<file path="src/rtl/vend_pkg.sv">
// -----------------------------------------------------------------------------
// vend_pkg
//   Shared definitions for the vending-machine sequencer slice.
//   - state_e       : sequencer state enum with fixed 4-bit encodings; the
//                     encoding is exported on state_o for the display, so the
//                     values must stay stable.
//   - TIMEOUT_CYC_DFLT / TMR_W_DFLT : default SELECT inactivity limit
//                     (30 s at 50 MHz) and the counter width that holds it.
//   - CREDIT_W      : credit width in 0.5 r units (sum never exceeds 1999).
//   - PROD_W        : product number width (1..12, 0 = none).
// -----------------------------------------------------------------------------
package vend_pkg;

    localparam int unsigned TIMEOUT_CYC_DFLT = 32'd1_500_000_000;
    localparam int unsigned TMR_W_DFLT       = 31;
    localparam int unsigned CREDIT_W         = 11;
    localparam int unsigned PROD_W           = 4;

    typedef enum logic [3:0] {
        ST_IDLE       = 4'd0,
        ST_SELECT     = 4'd1,
        ST_COIN_CHK   = 4'd2,
        ST_COIN_ADD   = 4'd3,
        ST_PAY_CHK    = 4'd4,
        ST_PAY        = 4'd5,
        ST_DISPENSE   = 4'd6,
        ST_CHARGE     = 4'd7,
        ST_CHARGE_CLR = 4'd8
    } state_e;

endpackage

</file>
<file path="src/rtl/vend_idle_timer.sv">
// -----------------------------------------------------------------------------
// vend_idle_timer
//   Inactivity counter for the SELECT state.
//   Ports:
//     clk, rst_n   : clock, asynchronous active-low reset
//     clr_i        : synchronous clear (dominates en_i)
//     en_i         : count enable
//     expire_o     : high in the cycle the count sits at TIMEOUT_CYC-1 while
//                    enabled and not being cleared
//   The counter saturates at TIMEOUT_CYC-1, so a missed expiry can never wrap
//   back to zero and silently restart the window. TMR_W must satisfy
//   2^TMR_W > TIMEOUT_CYC.
// -----------------------------------------------------------------------------
module vend_idle_timer #(
    parameter int unsigned TIMEOUT_CYC = vend_pkg::TIMEOUT_CYC_DFLT,
    parameter int unsigned TMR_W       = vend_pkg::TMR_W_DFLT
) (
    input  logic clk,
    input  logic rst_n,
    input  logic clr_i,
    input  logic en_i,
    output logic expire_o
);

    localparam logic [TMR_W-1:0] LAST = TMR_W'(TIMEOUT_CYC - 1);

    logic [TMR_W-1:0] cnt_q;
    logic [TMR_W-1:0] cnt_d;
    logic             at_last;

    assign at_last = (cnt_q == LAST);

    always_comb begin
        cnt_d = cnt_q;
        if (clr_i) begin
            cnt_d = '0;
        end else if (en_i && !at_last) begin
            cnt_d = cnt_q + TMR_W'(1);
        end
    end

    always_ff @(posedge clk or negedge rst_n) begin
        if (!rst_n) begin
            cnt_q <= '0;
        end else begin
            cnt_q <= cnt_d;
        end
    end

    // User activity in the same cycle as the deadline restarts the window
    // instead of timing out.
    assign expire_o = en_i && !clr_i && at_last;

endmodule

</file>
<file path="src/rtl/vend_seq_ctrl.sv">
// -----------------------------------------------------------------------------
// vend_seq_ctrl
//   Top-level transaction sequencer for the vending machine. Consumes touch
//   event pulses and status from the touch/coin datapath, drives the
//   datapath's state qualifiers, and runs the dispense / change-return
//   handshakes with the mechanism drivers.
//
//   Ports:
//     clk, rst_n            : clock, asynchronous active-low reset
//     select_flag           : product area touched (acted on in IDLE only)
//     sure_flag, cancel_flag, coin_sig, charge_flag : one-cycle event pulses
//     coin_ov_flag          : pending coin would overflow (valid in COIN_CHK)
//     nonenough_flag        : credit below price (valid in PAY_CHK)
//     coin_val_sum          : current credit, 0.5 r units
//     product_number        : selected product, 0 = none
//     disp_ack, change_ack  : mechanism completion pulses
//     selected_sta_flag, coin_sta_flag, coin_fn_flag, pay_sta_flag,
//     pay_st_flag, charge_st_flag : datapath qualifiers (state decodes)
//     disp_req / disp_prod  : dispense request and latched product
//     change_req / change_amt : change request and latched amount
//     coin_rej, short_pulse, timeout_pulse : registered one-cycle UI pulses
//     state_o               : current state encoding for the display
//
//   Handshake semantics (dispense and change return): the request is a level
//   that rises on entry to the wait state and stays high, with its payload
//   (disp_prod / change_amt) held stable, until the matching ack pulse is
//   sampled high; the request drops in the very next cycle. An ack sampled
//   while its request is low is ignored. Reset drops a request at once and the
//   transaction is abandoned.
//
//   Events arriving in a state that does not consume them are dropped, never
//   queued. Qualifiers and requests are pure decodes of the state register;
//   nothing on the output side depends combinationally on an input.
// -----------------------------------------------------------------------------
module vend_seq_ctrl
    import vend_pkg::*;
#(
    parameter int unsigned TIMEOUT_CYC = TIMEOUT_CYC_DFLT,
    parameter int unsigned TMR_W       = TMR_W_DFLT
) (
    input  logic                clk,
    input  logic                rst_n,
    input  logic                select_flag,
    input  logic                sure_flag,
    input  logic                cancel_flag,
    input  logic                coin_sig,
    input  logic                charge_flag,
    input  logic                coin_ov_flag,
    input  logic                nonenough_flag,
    input  logic [CREDIT_W-1:0] coin_val_sum,
    input  logic [PROD_W-1:0]   product_number,
    input  logic                disp_ack,
    input  logic                change_ack,
    output logic                selected_sta_flag,
    output logic                coin_sta_flag,
    output logic                coin_fn_flag,
    output logic                pay_sta_flag,
    output logic                pay_st_flag,
    output logic                charge_st_flag,
    output logic                disp_req,
    output logic [PROD_W-1:0]   disp_prod,
    output logic                change_req,
    output logic [CREDIT_W-1:0] change_amt,
    output logic                coin_rej,
    output logic                short_pulse,
    output logic                timeout_pulse,
    output logic [3:0]          state_o
);

    state_e               state_q;
    state_e               ret_q;          // state to resume after a coin check
    logic                 ov_q;           // overflow verdict captured in COIN_CHK
    logic [PROD_W-1:0]    disp_prod_q;
    logic [CREDIT_W-1:0]  change_amt_q;
    logic                 coin_rej_q;
    logic                 short_q;
    logic                 timeout_q;

    logic                 in_select;
    logic                 sure_ok;
    logic                 tmr_clr;
    logic                 tmr_expire;

    assign in_select = (state_q == ST_SELECT);
    assign sure_ok   = sure_flag && (product_number != '0);

    // ------------------------------------------------------------------
    // SELECT inactivity timer: held at zero outside SELECT, so it is
    // already clear on every SELECT entry; sure/coin touches restart it.
    // ------------------------------------------------------------------
    assign tmr_clr = !in_select || sure_flag || coin_sig;

    vend_idle_timer #(
        .TIMEOUT_CYC (TIMEOUT_CYC),
        .TMR_W       (TMR_W)
    ) u_idle_timer (
        .clk      (clk),
        .rst_n    (rst_n),
        .clr_i    (tmr_clr),
        .en_i     (in_select),
        .expire_o (tmr_expire)
    );

    // ------------------------------------------------------------------
    // Sequencer FSM with registered pulse outputs and latched payloads.
    // ------------------------------------------------------------------
    always_ff @(posedge clk or negedge rst_n) begin
        if (!rst_n) begin
            state_q      <= ST_IDLE;
            ret_q        <= ST_IDLE;
            ov_q         <= 1'b0;
            disp_prod_q  <= '0;
            change_amt_q <= '0;
            coin_rej_q   <= 1'b0;
            short_q      <= 1'b0;
            timeout_q    <= 1'b0;
        end else begin
            // Pulses default low; a transition below raises one for the
            // first cycle of the state being entered.
            coin_rej_q <= 1'b0;
            short_q    <= 1'b0;
            timeout_q  <= 1'b0;

            case (state_q)
                ST_IDLE: begin
                    if (select_flag) begin
                        state_q <= ST_SELECT;
                    end else if (coin_sig) begin
                        state_q <= ST_COIN_CHK;
                        ret_q   <= ST_IDLE;
                    end else if (charge_flag && (coin_val_sum != '0)) begin
                        state_q      <= ST_CHARGE;
                        change_amt_q <= coin_val_sum;
                    end
                end

                // cancel > sure > coin > timeout. A sure with no product
                // chosen is not a purchase, but still counts as activity.
                ST_SELECT: begin
                    if (cancel_flag) begin
                        state_q <= ST_IDLE;
                    end else if (sure_ok) begin
                        state_q <= ST_PAY_CHK;
                    end else if (coin_sig) begin
                        state_q <= ST_COIN_CHK;
                        ret_q   <= ST_SELECT;
                    end else if (tmr_expire) begin
                        state_q   <= ST_IDLE;
                        timeout_q <= 1'b1;
                    end
                end

                ST_COIN_CHK: begin
                    ov_q       <= coin_ov_flag;
                    coin_rej_q <= coin_ov_flag;
                    state_q    <= ST_COIN_ADD;
                end

                ST_COIN_ADD: begin
                    state_q <= ret_q;
                end

                // Product is captured here because the datapath clears it
                // during PAY.
                ST_PAY_CHK: begin
                    disp_prod_q <= product_number;
                    if (nonenough_flag) begin
                        state_q <= ST_SELECT;
                        short_q <= 1'b1;
                    end else begin
                        state_q <= ST_PAY;
                    end
                end

                ST_PAY: begin
                    state_q <= ST_DISPENSE;
                end

                ST_DISPENSE: begin
                    if (disp_ack) begin
                        state_q <= ST_IDLE;
                    end
                end

                ST_CHARGE: begin
                    if (change_ack) begin
                        state_q <= ST_CHARGE_CLR;
                    end
                end

                ST_CHARGE_CLR: begin
                    state_q <= ST_IDLE;
                end

                default: begin
                    state_q <= ST_IDLE;
                end
            endcase
        end
    end

    // ------------------------------------------------------------------
    // Output decode from registered state only.
    // ------------------------------------------------------------------
    assign selected_sta_flag = in_select;
    assign coin_sta_flag     = (state_q == ST_COIN_CHK);
    assign coin_fn_flag      = (state_q == ST_COIN_ADD) && !ov_q;
    assign pay_sta_flag      = (state_q == ST_PAY_CHK) || (state_q == ST_PAY);
    assign pay_st_flag       = (state_q == ST_PAY);
    assign charge_st_flag    = (state_q == ST_CHARGE_CLR);
    assign disp_req          = (state_q == ST_DISPENSE);
    assign change_req        = (state_q == ST_CHARGE);
    assign disp_prod         = disp_prod_q;
    assign change_amt        = change_amt_q;
    assign coin_rej          = coin_rej_q;
    assign short_pulse       = short_q;
    assign timeout_pulse     = timeout_q;
    assign state_o           = state_q;

endmodule

</file>
<file path="config.mk">
export PLATFORM = asap7
export DESIGN_NAME = vend_seq_ctrl
export DESIGN_NICKNAME = d
export VERILOG_FILES = /design/src/rtl/vend_pkg.sv /design/src/rtl/vend_idle_timer.sv /design/src/rtl/vend_seq_ctrl.sv
export SDC_FILE = /design/constraint.sdc
export NUM_CORES = 1
export LEC_CHECK = 0
export BUFFER_PORTS_ARGS = -buffer_cell BUFx2_ASAP7_75t_R
export CAP_MARGIN = 20
export CORE_MARGIN = 2
export CORE_UTILIZATION = 57
export CORNER = WC
export CTS_CLUSTER_DIAMETER = 20
export CTS_CLUSTER_SIZE = 20
export DETAILED_ROUTE_END_ITERATION = 10
export PLACE_DENSITY = 0.84
export SLEW_MARGIN = 30
export SYNTH_ARGS = -nofsm -noshare
export SYNTH_HDL_FRONTEND = slang
export SYNTH_SLANG_ARGS = --single-unit
</file>
<file path="constraint.sdc">
# times in ps, capacitances in fF
create_clock -name clk -period 670 [get_ports clk]
set_input_delay 100.5 -clock clk [delete_from_list [all_inputs] [get_ports clk]]
set_output_delay 100.5 -clock clk [all_outputs]
set_load 1 [all_outputs]
</file>
==> flow_summary.ini, run 1 <==
[run_status]
run_status = finished, final reports clean

[floorplanning]
die_w_um = 12.7
core-area_um2 = 72.3
die_y_um = 12.7
initial_core_util = 0.598
io_pins = 56
die-area_um2 = 161
rows = 31

[setup_path]
critPathKind = flip-flop to flip-flop
cp.arrival_ps = 679
cp_cell_sequence = OR4x1, OR5x1, OR4x1, OR4x1, XOR2x2, AND2x4
crit_required_ps = 735
worst_r2r_path_depth = 6
cp_top_family = simple AND/OR/NAND/NOR gates
timing.critical_path.mode_cell = OR4x1
r2r_end = u_idle_timer.cnt_q[29]
cp_max_fo = 7
crit_path_max_incr_delay_ps = 136
r2r_setup_slack_ps = 55
crit_buf_inv = 0
start_kind = flip-flop
crit_path_end_kind = flip-flop
worst_path_max_delay_cell = DFFASRHQNx1
cp-startpoint = u_idle_timer.cnt_q[0]
timing.rr.start = u_idle_timer.cnt_q[0]

[worst_hold_path]
hold_start = coin_ov_flag
min_path_cells = 2
hold_path_class = primary input to flip-flop
whs_endpoint = coin_rej

[placement]
place.gp.congestion = 0.566
hpwlAfterDp_um = 677
placed_area_um2 = 50.0
port_buffers = 55
place_inst = 460
post-place-ws_ps = 73.7

[synth]
synth.ff_latch_count = 55
synth_most_common_cell = DFFASRHQNx1
synth.cell_area_um2 = 43.2
synth_top_area_cell = DFFASRHQNx1
ys_top_cells_by_area = DFFASRHQNx1 (48%), NOR2x1 (4.7%), AO21x1 (4.3%)
synth-async-reset-ratio = 1.00
yosys_warnings = 1
ys_types = 31
yosysSeqAreaShare = 0.482
ys_top_cells_by_count = DFFASRHQNx1 (55), INVx1 (36), NOR2x1 (23), AO21x1 (21), BUFx2 (20)
synth_cells = 308
syn_area_per_cell_um2 = 0.140
synthFlopType = DFFASRHQNx1
yosys.area.top_type_share = 0.482

[clock_network]
cts.path.max_buffers = 2
ctsHoldBuffers = 0
path_clk_slew_ps = 79
numCtsBuffers = 5
cts_tree = done
clk_latency_ps = 90
cts_setup_buffers = 0
cts_root_buf = BUFx2
h-tree-depth = 2
cts.sinks = 55
cts_repair_resize_count = 0

[pwr]
seq_power_share = 0.418
switching_share = 0.387
switchingPower_mw = 0.0826
pwr-share-comb = 0.423
power_density_mw_per_mm2 = 4210
internal-power_mw = 0.130
power_frac_clock = 0.158
peakVddDrop_uv = 1230
leakagePower_nw = 461

[finish]
fill_cells = 382
fin_cells = 468
n_antenna_cell = 0
fin_area_um2 = 50.6
area_growth_pct = 17.1
drive_above_1_share = 0.256
finalNetCount = 431

[drt]
drt-m2-wl_um = 283
wl_m4_um = 90
ant_nets = 0
wl_per_cell_um = 1.82
first_pass_iters = 3
route.detailed.drc = 0
drt-initial-drc-count = 138
avgViaCountPerCell = 6.78
m3_wirelength_um = 415
vias = 3174
wirelength_um = 852

[sta]
fmax_mhz = 1630
hold_ws_ps = 24.1
min_period_ps = 615
rsz0062_at_grt = no
fin_ws_ps = 55.4
final_hold_viol_count = 0
tns_ps = 0
fin_skew_ps = 10.7
slew_violations = 0
finalSetupViolations = 0
slew-limit-headroom = 0.409
period_share = 0.917
tightest_slew_ps = 189

[global_routing]
track_usage = 0.0643
grt_max_degree = 30
grt_overflow_total = 0
grt_pass1_wl_mm = 1.41
grt_pass1_vias = 2895

[flow_run]
maxCapViolations = 0
## power groups by stage
stage	sequential (mW)	combinational, mW	clock (mW)
after global routing	0.0907	0.0964	0.0367
final	0.0892	0.0902	0.0338
after CTS	0.0891	0.0913	0.0342
after detailed placement	0.0908	0.0911	0
after global placement	0.0906	0.0896	0
after floorplan	0.0864	0.0677	0
## metal layers
| metal | vias up | GRT usage | part of all wire |
|---|---|---|---|
| M7 | - | 0 | 0 |
| M6 | 0 | 0 | 0 |
| M5 | 0 | 0.0254 | 0.073 |
| M4 | 57 | 0.0163 | 0.11 |
| M3 | 231 | 0.131 | 0.49 |
| M2 | 1697 | 0.141 | 0.33 |
| M1 | 1189 | - | - |
## cell usage in the layout, fill, tap and decap left out, types with 2 or more instances in the layout
cell | synthesis | routed
AND2x2 | 10 | 10
AND3x1 | 19 | 19
AND3x2 | 4 | 4
AND4x1 | 9 | 9
AND5x1 | 4 | 4
AO21x1 | 21 | 21
AO221x1 | 2 | 2
AOI21x1 | 4 | 4
BUFx2 | 20 | 64
DFFASRHQNx1 | 55 | 55
INVx1 | 36 | 36
INVx5 | 0 | 2
NAND2x1 | 18 | 18
NOR2x1 | 23 | 23
NOR3x1 | 2 | 2
OA211x2 | 8 | 8
OA21x2 | 2 | 2
OAI21x1 | 11 | 11
OR2x2 | 8 | 8
OR3x1 | 18 | 18
OR4x1 | 16 | 16
OR5x1 | 5 | 5
TIEHIx1 | 1 | 55
XOR2x2 | 2 | 2
## cell families (layout without fill, tap and decap cells)
logic type	count (synthesis)	after routing	synth area share
other	1	55	0.00101
XOR/XNOR	3	3	0.0111
buffers and inverters	60	104	0.0776
AO/OA/AOI/OAI	51	51	0.126
AND/OR/NAND/NOR	138	138	0.302
flip-flops	55	55	0.482
## registers in the layout (all words and copies together), names as in the netlist
register and cells:
change_amt 11, coin_rej 1, disp_prod 4, ov_q 1, ret_q 1, short_pulse 1, state_o 4, timeout_pulse 1
u_idle_timer.cnt_q 31
## final cells by class
cell class | instances | area (um2) | share of cell area
clock buffer | 5 | 0.365 | 0.00720
tap | 62 | 1.81 | 0.0357
inverter | 37 | 1.63 | 0.0323
sequential | 55 | 20.8 | 0.412
tie | 55 | 2.41 | 0.0475
multi-input combinational | 192 | 19.0 | 0.375
clock inverter | 3 | 0.292 | 0.00576
timing repair buffer | 59 | 4.30 | 0.0850
## worst max path at each step
stage,end,cells after the start,slack [ps]
final,u_idle_timer.cnt_q[29],6,55
after global routing,u_idle_timer.cnt_q[29],6,42
after CTS,u_idle_timer.cnt_q[29],6,57
after detailed placement,u_idle_timer.cnt_q[29],6,74
after global placement,u_idle_timer.cnt_q[29],6,81
after floorplan,u_idle_timer.cnt_q[29],7,97
## stage by stage
stage | power, mW | util
floorplan | 0.154 | -
global placement | 0.180 | 0.691
detailed placement | 0.182 | 0.691
CTS | 0.215 | 0.700
global route | 0.224 | 0.700
finish | 0.213 | 0.700
Note: power is estimated with default switching activity, not from simulation.
==> run 2, diff against run 1 <==
--- a/config.mk
+++ b/config.mk
@@ -5,15 +5,17 @@
 export SDC_FILE = /design/constraint.sdc
 export NUM_CORES = 1
 export LEC_CHECK = 0
+export ABC_AREA = 1
 export BUFFER_PORTS_ARGS = -buffer_cell BUFx2_ASAP7_75t_R
 export CAP_MARGIN = 20
 export CORE_MARGIN = 2
 export CORE_UTILIZATION = 57
 export CORNER = WC
+export CTS_BUF_LIST = BUFx16f_ASAP7_75t_R
 export CTS_CLUSTER_DIAMETER = 20
 export CTS_CLUSTER_SIZE = 20
 export DETAILED_ROUTE_END_ITERATION = 10
-export PLACE_DENSITY = 0.84
+export PLACE_DENSITY = 0.83
 export SLEW_MARGIN = 30
 export SYNTH_ARGS = -nofsm -noshare
 export SYNTH_HDL_FRONTEND = slang
==> flow_summary.ini, run 2 <==
[finish]
area_growth_pct = 17.6
largest_reg_flops = 31
final_common_cell = INVx1
multi_input_area_um2 = 27.6
drive_above_1_share = 0.238
layout_common_cells = INVx1 (61), BUFx2 (56), DFFASRHQNx1 (55), TIEHIx1 (55), NOR2x1 (52)
finalNetCount = 534
registers.top_by_ff_count = u_idle_timer.cnt_q
final-seq-area_um2 = 20.8
fill_cells = 476
n_antenna_cell = 0
fin_cells = 578

[clock_network]
cts.sinks = 55
cts_root_buf = BUFx16f
ctsHoldBuffers = 0
cts_repair_resize_count = 0
numCtsBuffers = 5
path_clk_slew_ps = 20
cts_tree = done
cts_setup_buffers = 0
h-tree-depth = 2
clk_latency_ps = 58
cts.path.max_buffers = 2

[setup_path]
crit_required_ps = 719
cp_max_fo = 13
critPathKind = flip-flop to flip-flop
cp_cell_sequence = NOR2x2, NAND3x1, INVx2, BUFx2, OA21x2, AND2x2
cp.arrival_ps = 510
crit_path_max_incr_delay_ps = 140
worst_path_max_delay_cell = DFFASRHQNx1
r2r_end = u_idle_timer.cnt_q[18]
cp_top_family = simple AND/OR/NAND/NOR gates
timing.rr.start = state_o[0]
worst_r2r_path_depth = 6
crit_path_end_kind = flip-flop
crit_path_end = u_idle_timer.cnt_q[18]
start_kind = flip-flop
crit_buf_inv = 2
cp-startpoint = state_o[0]
r2r_setup_slack_ps = 209
cp.depth = 6

[floorplanning]
initial_core_util = 0.583
die-area_um2 = 185
core-area_um2 = 90.3
die_w_um = 13.6
io_pins = 56
die_y_um = 13.6
rows = 35

[synth]
yosys_warnings = 1
synth.cell_area_um2 = 52.7
synth-async-reset-ratio = 1.00
ys_top_cells_by_count = INVx1 (61), DFFASRHQNx1 (55), NOR2x1 (52), NAND2x1 (35), AND3x1 (30)
yosys.area.top_type_share = 0.396
ys_types = 31
synth_cells = 402
synthFlopType = DFFASRHQNx1
synth_most_common_cell = INVx1
synth_top_area_cell = DFFASRHQNx1
yosysSeqAreaShare = 0.396
syn_area_per_cell_um2 = 0.131
ys_top_cells_by_area = DFFASRHQNx1 (40%), NOR2x1 (8.6%), NAND2x1 (5.8%)
synth.ff_latch_count = 55

[placement]
port_buffers = 55
place.gp.congestion = 0.591
hpwlAfterDp_um = 839
place_inst = 571

[sta]
tightest_slew_ps = 173
fmax_mhz = 2170
period_share = 0.688
rsz0062_at_grt = no
slew-limit-headroom = 0.458
finalSetupViolations = 0
final_hold_viol_count = 0
fin_skew_ps = 4.75
min_period_ps = 461
slew_violations = 0
tns_ps = 0

[drt]
vias = 3791
drt-m2-wl_um = 340
m3_wirelength_um = 543
drt-initial-drc-count = 78
first_pass_iters = 4
route.detailed.drc = 0
avgViaCountPerCell = 6.56
wirelength_mm = 1.04
ant_nets = 0
wl_m4_um = 126
wl_per_cell_um = 1.80

[flow_run]
maxCapViolations = 0

[global_routing]
grt_overflow_total = 0
grt_pass1_wl_mm = 1.71
grt_max_degree = 39
track_usage = 0.0708
grt_pass1_vias = 3532

[run_status]
run_status = finished, final reports clean

[worst_hold_path]
hold_path_class = primary input to flip-flop
min_path_cells = 2

[pwr]
power_density_mw_per_mm2 = 4120
peakVddDrop_uv = 1970
leakagePower_nw = 593
==> run 2: cell count changes after synthesis, sizes merged, moves of 8 or more <==
cell,before,now
AND2,11,19
AOI21,4,13
BUF,23,13
INV,37,67
NAND2,18,43
NOR2,23,60
OA211,8,0
OR3,18,9
OR4,16,7
==> run 2: per-stage QoR <==
stage | worst slack (ps) | area [um2] | utilization | hold WS, ps | total power [mW]
6_report | 209 | 62.0 | 0.686 | 72.5 | 0.255
5_1_grt | 193 | 62.0 | 0.686 | 71.9 | 0.265
2_1_floorplan | 264 | 55.0 | - | 72.3 | 0.161
3_5_place_dp | 218 | 60.2 | 0.667 | 87.2 | 0.188
3_3_place_gp | 225 | 60.2 | 0.667 | 89.1 | 0.187
4_1_cts | 215 | 62.0 | 0.686 | 74.0 | 0.256
==> run 2: kinds of logic after synthesis <==
| family | count (synthesis) | synth area share |
|---|---|---|
| other | 1 | 0.000830 |
| AND/OR/NAND/NOR | 187 | 0.351 |
| XOR/XNOR | 6 | 0.0183 |
| flip-flops | 55 | 0.396 |
| AO/OA/AOI/OAI | 73 | 0.155 |
| buffers and inverters | 80 | 0.0792 |
==> run 2: layout make-up <==
cell class / instances / share of cell area
clock buffer: 5 / 0.0259
clock inverter: 2 / 0.00188
inverter: 67 / 0.0494
multi-input combinational: 266 / 0.446
sequential: 55 / 0.337
tap: 70 / 0.0329
tie: 55 / 0.0388
timing repair buffer: 58 / 0.0687
==> run 2: per-layer routing <==
| metal | global-route usage | up-vias | share of wire |
|---|---|---|---|
| M1 | - | 1444 | - |
| M2 | 0.144 | 2102 | 0.33 |
| M3 | 0.150 | 213 | 0.52 |
| M4 | 0.0344 | 32 | 0.12 |
| M5 | 0.0162 | 0 | 0.031 |
| M6 | 0 | 0 | 0 |
| M7 | 0 | - | 0 |
==> run 2: power by group <==
part / internal, mW / switching (mW) / leakage, nW
clock network: 0.0409 / 0.0266 / 36.8
registers: 0.0756 / 0.0102 / 108
logic: 0.0444 / 0.0566 / 448
total: 0.161 / 0.0935 / 593
==> run 2: how the worst min path moves through the flow <==
| stage | startpoint | end | slack, ps |
|---|---|---|---|
| floorplan | rst_n | change_amt[0] | 72 |
| global placement | ret_q[0] | ret_q[0] | 89 |
| detailed placement | ret_q[0] | ret_q[0] | 87 |
| CTS | coin_ov_flag | coin_rej | 74 |
| global route | coin_ov_flag | coin_rej | 72 |
| finish | coin_ov_flag | coin_rej | 72 |
==> run 3, diff against run 2 <==
--- a/config.mk
+++ b/config.mk
@@ -9,13 +9,13 @@
 export BUFFER_PORTS_ARGS = -buffer_cell BUFx2_ASAP7_75t_R
 export CAP_MARGIN = 20
 export CORE_MARGIN = 2
-export CORE_UTILIZATION = 57
+export CORE_UTILIZATION = 53
 export CORNER = WC
 export CTS_BUF_LIST = BUFx16f_ASAP7_75t_R
 export CTS_CLUSTER_DIAMETER = 20
 export CTS_CLUSTER_SIZE = 20
 export DETAILED_ROUTE_END_ITERATION = 10
-export PLACE_DENSITY = 0.83
+export PLACE_DENSITY = 0.81
 export SLEW_MARGIN = 30
 export SYNTH_ARGS = -nofsm -noshare
 export SYNTH_HDL_FRONTEND = slang
==> constraint.sdc (replaced) <==
# times in ps, capacitances in fF
create_clock -name clk -period 420 [get_ports clk]
set_input_delay 63 -clock clk [delete_from_list [all_inputs] [get_ports clk]]
set_output_delay 63 -clock clk [all_outputs]
set_load 1 [all_outputs]
==> flow_summary.ini, run 3 (synthesis gave the netlist of run 2 again) <==
[run_status]
run_status = finished, final reports clean

[sta]
tightest_slew_ps = 204
final_hold_viol_count = 0
fin_ws_ps = 12.8
slew_violations = 0
hold_ws_ps = 34.6
min_period_ps = 407
fin_skew_ps = 4.50
period_share = 0.970
slew-limit-headroom = 0.361
finalSetupViolations = 0
fmax_mhz = 2460

[finish]
final_util = 0.673
final_common_cell = BUFx2
drive_above_1_share = 0.283
finalNetCount = 565
area_growth_pct = 22.6
registers.top_by_ff_count = u_idle_timer.cnt_q
layout_common_cells = BUFx2 (81), INVx1 (61), DFFASRHQNx1 (55), TIEHIx1 (55), NOR2x1 (52)
largest_reg_flops = 31
n_antenna_cell = 0
fin_cells = 612

[clock_network]
path_clk_slew_ps = 21
cts_tree = done
cts.sinks = 55
ctsHoldBuffers = 0
cts.path.max_buffers = 2
cts_root_buf = BUFx16f
clk_latency_ps = 58
numCtsBuffers = 5
h-tree-depth = 2

[setup_path]
cp_top_family = simple AND/OR/NAND/NOR gates
timing.critical_path.mode_cell = NAND2x2
crit_required_ps = 446
crit_buf_inv = 1
critPathKind = flip-flop to flip-flop
start_kind = flip-flop
crit_path_max_incr_delay_ps = 98
cp.arrival_ps = 433
worst_path_max_delay_cell = DFFASRHQNx1
cp_max_fo = 6
crit_path_end_kind = flip-flop
cp_cell_sequence = NOR2x1, NAND2x2, NOR2x2, AND2x4, NAND2x2, BUFx3, NAND2x1, AND3x1

[global_routing]
grt_max_degree = 56
use_m2 = 0.136
track_usage = 0.0682
grt_pass1_wl_mm = 1.77
gr-usage-m4 = 0.0327
grt_pass1_vias = 3716
gr-usage-m3 = 0.146
top_usage_layer = M3
grt_overflow_total = 0

[drt]
m3_wirelength_um = 577
wirelength_mm = 1.09
drt-m2-wl_um = 352
route.detailed.drc = 0
wl_m4_um = 130
first_pass_iters = 4
wl_per_cell_um = 1.78
drt-initial-drc-count = 108
ant_nets = 0
avgViaCountPerCell = 6.40
vias = 3916

[placement]
port_buffers = 55
hpwlAfterDp_um = 887
place_inst = 598
place.gp.congestion = 0.584
post-place-ws_ps = 8.56

[floorplanning]
rows = 36
die-area_um2 = 195
io_pins = 56
die_y_um = 14.0
die_w_um = 14.0
core-area_um2 = 96.1
initial_core_util = 0.548

[pwr]
pwr-share-comb = 0.419
leakagePower_nw = 648
power_frac_clock = 0.268
peakVddDrop_uv = 2650
switching_share = 0.369
internal-power_mw = 0.265
fin_total_pwr_mw = 0.421
seq_power_share = 0.314
switchingPower_mw = 0.156
power_density_mw_per_mm2 = 6520

[flow_run]
maxCapViolations = 0

[worst_hold_path]
hold_path_class = primary input to flip-flop
## run 3: cell count changes in the layout (fill, tap and decap cells not counted)
cell	before	now
BUFx3	2	5
INVx2	6	5
BUFx4	0	1
BUFx2	56	81
BUFx6f	0	1
NAND2x2	8	9
INVx4	1	3
## run 3: final timing paths
check	depth (start not counted)	to	startpoint	slack, ps
worst max-delay path	8	u_idle_timer.cnt_q[14]	u_idle_timer.cnt_q[2]	13
worst min-delay path	2	coin_rej	coin_ov_flag	35
worst max register to register	8	u_idle_timer.cnt_q[14]	u_idle_timer.cnt_q[2]	13
worst min register to register	1	ret_q[0]	ret_q[0]	88
max in group asynchronous	2	u_idle_timer.cnt_q[11]	rst_n	297
min in group asynchronous	2	u_idle_timer.cnt_q[25]	rst_n	69
## run 3: metrics by stage
stage | setup TNS (ps) | instance area [um2]
after detailed placement | 0 | 62.2
after CTS | 0 | 64.0
after floorplan | 0 | 55.0
after global placement | 0 | 62.1
after global routing | -0.400 | 64.6
final | 0 | 64.6
## run 3: power by group through the flow
stage | clock, mW | combinational [mW] | sequential (mW)
after floorplan | 0 | 0.123 | 0.134
after global placement | 0 | 0.171 | 0.134
after detailed placement | 0 | 0.174 | 0.134
after CTS | 0.113 | 0.175 | 0.133
after global routing | 0.117 | 0.187 | 0.133
final | 0.113 | 0.176 | 0.132
## run 3: repair_timing
action / CTS / global route
endpoints found under the setup margin: 0 / 13
gates resized for setup: 0 / 5
setup buffers: 0 / 5
## run 3: worst register-to-register path: stages (launching register included)
cell and delay [ps]:
DFFASRHQNx1 98, NOR2x1 42, NAND2x2 31, NOR2x2 37, AND2x4 49, NAND2x2 22
BUFx3 41, NAND2x1 20, AND3x1 37
## run 3: cell type report
type	instances	area, um2
timing repair buffer	88	6.59
fill	518	31.4
clock buffer	5	1.60
multi-input combinational	267	27.8
sequential	55	20.8
clock inverter	3	0.233
inverter	67	3.06
tap	72	2.10
tie	55	2.41
## run 3: per-layer routing
layer | up-vias | share of wire
M7 | - | 0
M6 | 0 | 0
M5 | 0 | 0.025
M4 | 31 | 0.12
M3 | 228 | 0.53
M2 | 2149 | 0.32
M1 | 1508 | -
